`config.mk`:
```
export PLATFORM = asap7
export DESIGN_NAME = press_window_sequencer
export DESIGN_NICKNAME = d
export VERILOG_FILES = /design/src/rtl/press_window_sequencer.sv
export SDC_FILE = /design/constraint.sdc
export NUM_CORES = 1
export LEC_CHECK = 0
export ABC_AREA = 1
export BUFFER_PORTS_ARGS = -buffer_cell BUFx4_ASAP7_75t_R
export CAP_MARGIN = 20
export CORE_MARGIN = 0.5
export CORE_UTILIZATION = 30
export CORNER = BC
export CTS_BUF_LIST = BUFx2_ASAP7_75t_R
export CTS_CLUSTER_DIAMETER = 40
export DETAILED_ROUTE_END_ITERATION = 8
export GPL_TIMING_DRIVEN = 0
export PLACE_DENSITY = 0.44
export SYNTH_ARGS = -nofsm -noshare
export SYNTH_HDL_FRONTEND = slang
export SYNTH_SLANG_ARGS = --single-unit
export TNS_END_PERCENT = 1
```
`constraint.sdc`:
```
# times in ps, capacitances in fF
create_clock -name clk -period 490 [get_ports clk]
set_clock_uncertainty 15 [all_clocks]
set_input_delay 73.5 -clock clk [delete_from_list [all_inputs] [get_ports clk]]
set_output_delay 73.5 -clock clk [all_outputs]
set_load 3 [all_outputs]
```
`src/rtl/press_window_sequencer.sv`:
```
// Seconds countdown and commit sequencer for the 2-second press detector.
// Owns the `count` window, settles the press tally and pulses `new_state` on commit.
module press_window_sequencer #(
  parameter int CLK_HZ    = 100_000_000,
  parameter int WINDOW_S  = 3,
  parameter int COMMIT_S  = 2,
  parameter int NS_CYCLES = 2
) (
  input  logic        clk,
  input  logic        rst_n,
  input  logic        count_trigger_press,
  input  logic [1:0]  press_count_2bits,
  output logic [31:0] count,
  output logic        new_state,
  output logic [1:0]  mode,
  output logic        tick_1s
);

  localparam int PW = $clog2(CLK_HZ);
  localparam int SW = $clog2(COMMIT_S + 1);
  localparam int NW = $clog2(NS_CYCLES + 1);

  localparam logic [PW-1:0] PRESC_MAX = PW'(CLK_HZ - 1);
  localparam logic [SW-1:0] SECS_LAST = SW'(COMMIT_S - 1);
  localparam logic [NW-1:0] NS_LAST   = NW'(NS_CYCLES - 1);
  localparam logic [31:0]   RELOAD    = 32'(WINDOW_S);

  typedef enum logic [1:0] {
    HOLD,
    WINDOW,
    SETTLE,
    PULSE
  } state_t;

  state_t state;
  state_t next_state;

  logic [PW-1:0] cd_presc;
  logic [PW-1:0] cm_presc;
  logic [SW-1:0] cm_secs;
  logic [NW-1:0] ns_cnt;
  logic [1:0]    prev_tally;

  logic tally_nz;
  logic tally_changed;
  logic cd_run;
  logic cd_wrap;
  logic cm_expire;
  logic cm_clear;
  logic ns_done;
  logic enter_pulse;

  assign tally_nz      = (press_count_2bits != 2'd0);
  assign tally_changed = (press_count_2bits != prev_tally);

  // The countdown prescaler only runs once the FSM has actually moved into
  // WINDOW, so the first decrement lands a full second after the trigger drop.
  assign cd_run      = (state == WINDOW) && !count_trigger_press;
  assign cd_wrap     = cd_run && (cd_presc == PRESC_MAX);
  assign cm_expire   = (cm_presc == PRESC_MAX) && (cm_secs == SECS_LAST);
  assign ns_done     = (ns_cnt == NS_LAST);
  assign enter_pulse = (state != PULSE) && (next_state == PULSE);

  always_ff @(posedge clk or negedge rst_n) begin
    if (!rst_n) begin
      state <= HOLD;
    end else begin
      state <= next_state;
    end
  end

  // Trigger activity outranks tally activity, which outranks commit expiry.
  always_comb begin
    next_state = state;
    cm_clear   = 1'b1;
    case (state)
      HOLD: begin
        if (!count_trigger_press) begin
          next_state = WINDOW;
        end else if (tally_nz) begin
          next_state = SETTLE;
        end
      end
      WINDOW: begin
        if (count_trigger_press) begin
          next_state = tally_nz ? SETTLE : HOLD;
        end
      end
      SETTLE: begin
        if (!count_trigger_press) begin
          next_state = WINDOW;
        end else if (!tally_nz) begin
          next_state = HOLD;
        end else if (tally_changed) begin
          next_state = SETTLE;
        end else if (cm_expire) begin
          next_state = PULSE;
        end else begin
          cm_clear = 1'b0;
        end
      end
      PULSE: begin
        if (ns_done) begin
          next_state = HOLD;
        end
      end
      default: begin
        next_state = HOLD;
      end
    endcase
  end

  always_ff @(posedge clk or negedge rst_n) begin
    if (!rst_n) begin
      cd_presc <= '0;
      tick_1s  <= 1'b0;
    end else begin
      tick_1s <= cd_wrap;
      if (!cd_run || cd_wrap) begin
        cd_presc <= '0;
      end else begin
        cd_presc <= cd_presc + PW'(1);
      end
    end
  end

  always_ff @(posedge clk or negedge rst_n) begin
    if (!rst_n) begin
      count <= RELOAD;
    end else if (count_trigger_press || (state == PULSE)) begin
      count <= RELOAD;
    end else if (cd_wrap && (count != 32'd0)) begin
      count <= count - 32'd1;
    end
  end

  always_ff @(posedge clk or negedge rst_n) begin
    if (!rst_n) begin
      cm_presc <= '0;
      cm_secs  <= '0;
    end else if (cm_clear) begin
      cm_presc <= '0;
      cm_secs  <= '0;
    end else if (cm_presc == PRESC_MAX) begin
      cm_presc <= '0;
      cm_secs  <= cm_secs + SW'(1);
    end else begin
      cm_presc <= cm_presc + PW'(1);
    end
  end

  always_ff @(posedge clk or negedge rst_n) begin
    if (!rst_n) begin
      ns_cnt <= '0;
    end else if (state != PULSE) begin
      ns_cnt <= '0;
    end else begin
      ns_cnt <= ns_cnt + NW'(1);
    end
  end

  // new_state is registered so that reset clears it without waiting for an edge.
  always_ff @(posedge clk or negedge rst_n) begin
    if (!rst_n) begin
      new_state  <= 1'b0;
      mode       <= 2'd0;
      prev_tally <= 2'd0;
    end else begin
      new_state  <= (next_state == PULSE);
      prev_tally <= press_count_2bits;
      if (enter_pulse) begin
        mode <= press_count_2bits;
      end
    end
  end

endmodule
```
==> impl_metrics.py, run 1 <==
metrics = {
    "run_status": {
        "outcome": "complete, no violations",
    },
    "synth": {
        "synth-seq-area-share_pct": 40.2,
        "ys_seq_elements": 98,
        "netlist_instances": 655,
        "postSynth.asyncResetShare_pct": 100,
        "yosys_warnings": 1,
        "ys_types": 32,
        "synth.top_cell.area_share_pct": 40.2,
        "synth_ff_type": "DFFASRHQNx1",
        "synth_most_common_cell": "INVx1",
        "yosysTopAreaCell": "DFFASRHQNx1",
        "synth_area_leaders": "DFFASRHQNx1 40%, NAND3x1 7.1%, NAND2x1 6.1%",
        "netlist_area_sq_um": 92.3,
        "synth_commonest_cells": "110 x INVx1, 98 x DFFASRHQNx1, 64 x NAND2x1",
        "syn_avg_cell_area_sq_um": 0.141,
    },
    "global_route": {
        "grt_pass1_wl_microns": 2820,
        "grt_max_degree": 99,
        "grt_pass1_vias": 5659,
        "grt_usage_pct": 6.48,
        "overflow": 0,
    },
    "timing": {
        "slew_headroom_pct": 14.6,
        "layout_setup_ws_ps": 177,
        "fmax_mhz": 3200,
        "worst_pin_slew_ps": 273,
        "setup_tns_ps": 0,
        "hold_viol": 0,
        "fin_crit_sh_pct": 63.9,
        "setup_viol": 0,
        "slew_violations": 0,
        "min_period_ps": 313,
        "rsz0062_at_grt": "no",
    },
    "power_and_ir_drop": {
        "peakVddDrop_mv": 1.49,
        "power_leakage_nw": 52.0,
        "power_density_nw_per_um2": 5820,
        "total_power_uw": 615,
    },
    "hold_path": {
        "min_path_cells": 2,
        "min_from": "press_count_2bits[1]",
        "hold_path.class": "input pin to flop",
        "hold_end": "prev_tally[1]",
    },
    "placement": {
        "gp_congestion": 0.520,
        "hpwl_microns": 1270,
        "post-place-ws_ps": 184,
        "io_buffers": 40,
    },
    "clocking": {
        "cts_tree": "built",
        "post_cts_resized": 0,
        "postCtsHoldBufs": 0,
        "clock_path_buffers": 2,
        "clk_pin_slew_ps": 36,
        "cts_setup_buffers": 0,
        "clock_latency_ps": 54,
        "cts.sinks": 98,
        "cts_root_buf": "BUFx2",
        "htreeDepth": 3,
        "cts_inserted_buffers": 9,
    },
    "detailed_routing": {
        "drcViolationCount": 0,
        "first_pass_iters": 4,
        "drt_iter0_drc": 174,
        "wl_per_cell_microns": 1.83,
        "m2Wirelength_microns": 734,
        "totalWireLength_microns": 1720,
        "route.m4.wl_microns": 87,
        "postRouteAntennaNets": 0,
        "vias_per_cell": 6.14,
        "route.m3.wl_microns": 873,
        "dr_total_vias": 5763,
    },
    "worst_setup_path": {
        "r2r-end": "count[5]",
        "reg2reg_from": "count[8]",
        "startpoint_type": "flop",
        "rrSetupSlack_ps": 177,
        "cp_max_fo": 10,
        "crit_path_end_kind": "flop",
        "worstPathRequired_ps": 514,
        "crit_type": "flop to flop",
        "crit_arrival_ps": 337,
        "reg2regPathDepth": 12,
    },
    "floorplan": {
        "core_sq_um": 302,
        "initial_utilization_pct": 30.5,
        "fp.dieH_microns": 18.5,
        "ios": 41,
        "die-area_sq_um": 344,
        "row_count": 64,
        "die_w_microns": 18.5,
    },
    "cells_and_area": {
        "areaGrowthSynthToFinish_pct": 14.4,
        "layout-drive-gt1-share_pct": 26.7,
        "nNetsFinal": 810,
        "n_antenna_cell": 0,
    },
    "job": {
        "maxCapViolCount": 0,
    },
}
cells by family (layout without fill, tap and decap cells):
family / after synthesis / in the layout / synth area share (%)
AND/OR/NAND/NOR: 314 / 314 / 37.9
buffers and inverters: 132 / 190 / 7.12
flip-flops: 98 / 98 / 40.2
AO/OA/AOI/OAI: 79 / 79 / 9.34
XOR/XNOR: 31 / 31 / 5.39
other: 1 / 98 / 0.0474
worst max-delay path: stages, from the launching register on:
cell and delay, ps:
DFFASRHQNx1 64, NAND2x1 16, NOR2x1 13, NAND2x2 17
NOR2x2 16, NAND3x2 19, NOR3x2 15, NAND3x1 17
NOR2x1 15, AOI21x1 36, BUFx12f 28, NAND2x2 10
NAND2x2 7
how the worst max path moves through the flow:
stage	startpoint	endpoint	slack, ps	cells after the start
2_1_floorplan	count[9]	count[16]	213	12
3_3_place_gp	count_trigger_press	count[5]	185	10
3_5_place_dp	count_trigger_press	count[22]	184	11
4_1_cts	count[8]	count[5]	176	12
5_1_grt	count[8]	count[5]	161	12
6_report	count[8]	count[5]	177	12
metal layers:
| layer | GRT usage [%] | up-vias | part of all wire [%] |
|---|---|---|---|
| M1 | - | 2269 | - |
| M7 | 0 | - | 0 |
| M6 | 0 | 0 | 0 |
| M3 | 13.5 | 167 | 51 |
| M4 | 1.60 | 27 | 5.1 |
| M5 | 1.40 | 0 | 1.5 |
| M2 | 15.0 | 3300 | 43 |
flip-flops by register name (all words and copies together), names as in the netlist:
register / flops
count: 32
cd_presc: 27
cm_presc: 27
cm_secs: 2
mode: 2
ns_cnt: 2
prev_tally: 2
state: 2
new_state: 1
tick_1s: 1
cell usage in the layout, fill, tap and decap left out:
| master | netlist | final |
|---|---|---|
| BUFx12f | 1 | 1 |
| INVx2 | 7 | 12 |
| OR3x1 | 2 | 2 |
| AOI211x1 | 3 | 3 |
| NOR3x1 | 6 | 6 |
| AND5x1 | 4 | 4 |
| BUFx4 | 0 | 40 |
| NAND2x1 | 64 | 64 |
| OA21x2 | 21 | 21 |
| OR4x1 | 8 | 8 |
| AO21x1 | 16 | 16 |
| OAI21x1 | 20 | 20 |
| INVx1 | 110 | 110 |
| OR2x2 | 2 | 2 |
| TIEHIx1 | 1 | 98 |
| NOR3x2 | 3 | 3 |
| AND2x4 | 1 | 1 |
| BUFx6f | 1 | 1 |
| OA211x2 | 1 | 1 |
| NAND3x2 | 2 | 2 |
| BUFx2 | 13 | 26 |
| NAND3x1 | 41 | 41 |
| DFFASRHQNx1 | 98 | 98 |
| AND4x1 | 14 | 14 |
| NOR2x1 | 54 | 54 |
| AND3x1 | 35 | 35 |
| NOR2x2 | 5 | 5 |
| AND2x2 | 33 | 33 |
| XNOR2x2 | 8 | 8 |
| OR5x1 | 3 | 3 |
| AOI21x1 | 18 | 18 |
| XOR2x2 | 23 | 23 |
| NAND2x2 | 37 | 37 |
layout make-up:
type / instances / area, sq um
Clock inverter: 5 / 0.292
Inverter: 117 / 5.22
Fill cell: 1480 / 197
Clock buffer: 11 / 0.802
Timing Repair Buffer: 42 / 4.23
Tap cell: 128 / 3.73
Sequential cell: 98 / 37.1
Tie cell: 98 / 4.29
Buffer: 15 / 1.36
Multi-Input combinational cell: 424 / 48.5
metrics by stage:
step / utilization, % / hold slack [ps] / area (sq um) / std cells
finish: 34.9 / 19.0 / 106 / 938
global route: 34.9 / 11.4 / 106 / 938
CTS: 34.9 / 3.83 / 105 / 936
detailed placement: 34.5 / 24.2 / 104 / 920
global placement: 34.5 / 23.4 / 104 / 920
floorplan: - / 21.9 / 96.5 / 752
power breakdown:
part	total, mW	internal [mW]	leakage, nW	switching (mW)
combinational	0.250	0.0959	41.4	0.154
sequential	0.227	0.206	9.94	0.0203
clock	0.138	0.0336	0.641	0.104
total	0.615	0.336	52.0	0.279
Note: power is estimated with default switching activity, not from simulation.
==> inputs of run 2 (changes only) <==
--- a/config.mk
+++ b/config.mk
@@ -5,7 +5,7 @@
 export SDC_FILE = /design/constraint.sdc
 export NUM_CORES = 1
 export LEC_CHECK = 0
-export ABC_AREA = 1
+export ABC_AREA = 0
 export BUFFER_PORTS_ARGS = -buffer_cell BUFx4_ASAP7_75t_R
 export CAP_MARGIN = 20
 export CORE_MARGIN = 0.5
@@ -15,7 +15,7 @@
 export CTS_CLUSTER_DIAMETER = 40
 export DETAILED_ROUTE_END_ITERATION = 8
 export GPL_TIMING_DRIVEN = 0
-export PLACE_DENSITY = 0.44
+export PLACE_DENSITY = 0.45
 export SYNTH_ARGS = -nofsm -noshare
 export SYNTH_HDL_FRONTEND = slang
 export SYNTH_SLANG_ARGS = --single-unit
==> constraint.sdc (replaced) <==
# times in ps, capacitances in fF
create_clock -name clk -period 320 [get_ports clk]
set_clock_uncertainty 15 [all_clocks]
set_input_delay 48 -clock clk [delete_from_list [all_inputs] [get_ports clk]]
set_output_delay 48 -clock clk [all_outputs]
set_load 3 [all_outputs]
==> impl_metrics.py, run 2 <==
metrics = {
    "run_status": {
        "outcome": "complete, no violations",
    },
    "job": {
        "maxCapViolCount": 0,
    },
    "cells_and_area": {
        "stdcell_area_sq_um": 89.9,
        "mostFrequentLayoutCells": "98 x DFFASRHQNx1, 98 x TIEHIx1, 62 x AND3x1",
        "fillCellCount": 1247,
        "largest_register_ffs": 32,
        "layout-drive-gt1-share_pct": 26.6,
        "reg_top3": "count x32, cd_presc x27, cm_presc x27",
        "nNetsFinal": 682,
        "fin_cells": 797,
        "top_register": "count",
        "areaGrowthSynthToFinish_pct": 18.4,
        "n_antenna_cell": 0,
    },
    "worst_setup_path": {
        "reg2regPathDepth": 7,
        "worstPathRequired_ps": 344,
        "crit_path_end_kind": "flop",
        "worstSetupEndpoint": "cm_presc[25]",
        "crit_type": "flop to flop",
        "crit_arrival_ps": 334,
        "rrSetupSlack_ps": 9,
        "cp_max_fo": 7,
        "critPathLaunch": "cm_presc[1]",
        "startpoint_type": "flop",
        "r2r-end": "cm_presc[25]",
        "reg2reg_from": "cm_presc[1]",
    },
    "clocking": {
        "cts_inserted_buffers": 9,
        "cts_tree": "built",
        "clk_pin_slew_ps": 34,
        "clock_latency_ps": 53,
        "htreeDepth": 3,
        "clock_path_buffers": 2,
        "cts.sinks": 98,
        "cts_root_buf": "BUFx2",
    },
    "floorplan": {
        "ios": 41,
        "row_count": 58,
        "core_sq_um": 248,
        "die_w_microns": 16.9,
        "die-area_sq_um": 286,
        "fp.dieH_microns": 16.9,
        "initial_utilization_pct": 30.6,
    },
    "timing": {
        "worst_pin_slew_ps": 234,
        "slew_headroom_pct": 26.9,
        "fin_crit_sh_pct": 97.1,
        "setup_tns_ps": 0,
        "hold_viol": 0,
        "setup_viol": 0,
        "min_period_ps": 311,
        "slew_violations": 0,
        "fmax_mhz": 3220,
        "rsz0062_at_grt": "no",
    },
    "detailed_routing": {
        "route.m4.wl_microns": 77,
        "totalWireLength_microns": 1550,
        "wl_per_cell_microns": 1.94,
        "postRouteAntennaNets": 0,
        "first_pass_iters": 3,
        "dr_total_vias": 5266,
        "drcViolationCount": 0,
        "m2Wirelength_microns": 655,
        "drt_iter0_drc": 91,
        "route.m3.wl_microns": 784,
        "vias_per_cell": 6.61,
    },
    "synth": {
        "ys_types": 36,
        "syn_avg_cell_area_sq_um": 0.147,
        "postSynth.asyncResetShare_pct": 100,
        "synth_most_common_cell": "DFFASRHQNx1",
        "yosys_warnings": 1,
        "netlist_area_sq_um": 75.9,
        "synth-seq-area-share_pct": 49.0,
        "yosysTopAreaCell": "DFFASRHQNx1",
        "synth_area_leaders": "DFFASRHQNx1 49%, AND3x1 7.1%, NAND2x1 5.8%",
        "synth_ff_type": "DFFASRHQNx1",
        "synth.top_cell.area_share_pct": 49.0,
        "ys_seq_elements": 98,
        "synth_commonest_cells": "98 x DFFASRHQNx1, 62 x AND3x1, 58 x INVx1",
        "netlist_instances": 517,
    },
    "power_and_ir_drop": {
        "power_leakage_nw": 45.0,
        "peakVddDrop_mv": 2.19,
        "power.share.sequential_pct": 44.4,
        "swShare_pct": 39.9,
        "power_density_nw_per_um2": 7670,
        "switching_power_uw": 275,
        "combPwrFrac_pct": 25.6,
        "p_int_uw": 415,
        "clkPwrFrac_pct": 30.0,
    },
    "placement": {
        "gp_congestion": 0.514,
        "dpl_cell_area_sq_um": 87.6,
        "io_buffers": 40,
        "dp.cells": 770,
        "hpwl_microns": 1080,
    },
    "global_route": {
        "grt_pass1_wl_microns": 2460,
        "grt_pass1_vias": 4965,
        "grt_max_degree": 99,
        "overflow": 0,
        "grt_usage_pct": 6.77,
    },
    "hold_path": {
        "hold_path.class": "input pin to async pin",
    },
}
-- run 2: cell count changes after synthesis, moves of 18 or more --
| cell | before | now |
|---|---|---|
| AND3x1 | 35 | 62 |
| INVx1 | 110 | 58 |
| OR3x1 | 2 | 20 |
| NOR2x1 | 54 | 10 |
| NAND3x1 | 41 | 2 |
| NAND2x2 | 37 | 0 |
-- run 2: layout make-up --
cell class	count	area, sq um	area share, %
plain buffers	15	1.25	1.40
clock buffers	11	0.802	0.892
clock inverters	4	0.262	0.292
inverters	58	2.54	2.82
multi-input cells	345	35.1	39.1
flip-flops and latches	98	37.1	41.3
well taps	116	3.38	3.76
tie cells	98	4.29	4.77
repair buffers	52	5.07	5.65
-- run 2: worst min-delay path by stage --
stage / from / endpoint
floorplan: rst_n / count[0]
global placement: count[29] / count[29]
CTS: press_count_2bits[0] / prev_tally[0]
global route: press_count_2bits[0] / prev_tally[0]
finish: rst_n / mode[1]
detailed placement: count[29] / count[29]
-- run 2: what timing repair did --
action,CTS,global route
endpoints found under the hold margin,4,0
gates resized for setup,1,3
setup endpoints to repair,7,17
hold buffers,4,0
setup buffers,2,6
-- run 2: power groups by stage --
stage / combinational, mW / clock (mW) / sequential [mW]
floorplan: 0.134 / 0 / 0.315
global placement: 0.171 / 0 / 0.317
detailed placement: 0.171 / 0 / 0.317
CTS: 0.177 / 0.213 / 0.307
global route: 0.187 / 0.227 / 0.308
finish: 0.176 / 0.207 / 0.306
-- run 2: worst max-delay path, stage by stage (launching register included) --
cell	delay, ps
DFFASRHQNx1	58
OR4x1	44
OR4x2	45
OR3x1	37
OR3x1	34
OR2x2	26
XNOR2x2	22
AND2x2	14
-- run 2: cell families (layout without fill, tap and decap cells) --
group | Yosys count | count (layout) | synth area share [%]
and+or+nand+nor | 245 | 245 | 30.4
DFF | 98 | 98 | 49.0
xor gates and xnor gates | 18 | 18 | 3.82
other | 1 | 98 | 0.0576
buffers and inverters | 73 | 140 | 4.98
AOI/OAI and AO/OA | 82 | 82 | 11.8
-- run 2: routing by layer --
metal / share of wire (%) / track usage [%]
M3: 51 / 13.6
M7: 0 / 0
M4: 5.0 / 1.58
M5: 1.9 / 1.83
M2: 42 / 16.1
M6: 0 / 0
-- run 2: stage by stage --
step / total power [mW] / setup WS (ps) / util (%) / hold slack (ps)
2_1_floorplan: 0.449 / 23.7 / - / 7.21
5_1_grt: 0.721 / 0.885 / 36.3 / 5.08
6_report: 0.689 / 9.36 / 36.3 / 0.279
4_1_cts: 0.696 / 2.25 / 36.0 / 7.50
3_5_place_dp: 0.489 / 2.51 / 35.3 / 26.4
3_3_place_gp: 0.487 / 3.06 / 35.3 / 27.3
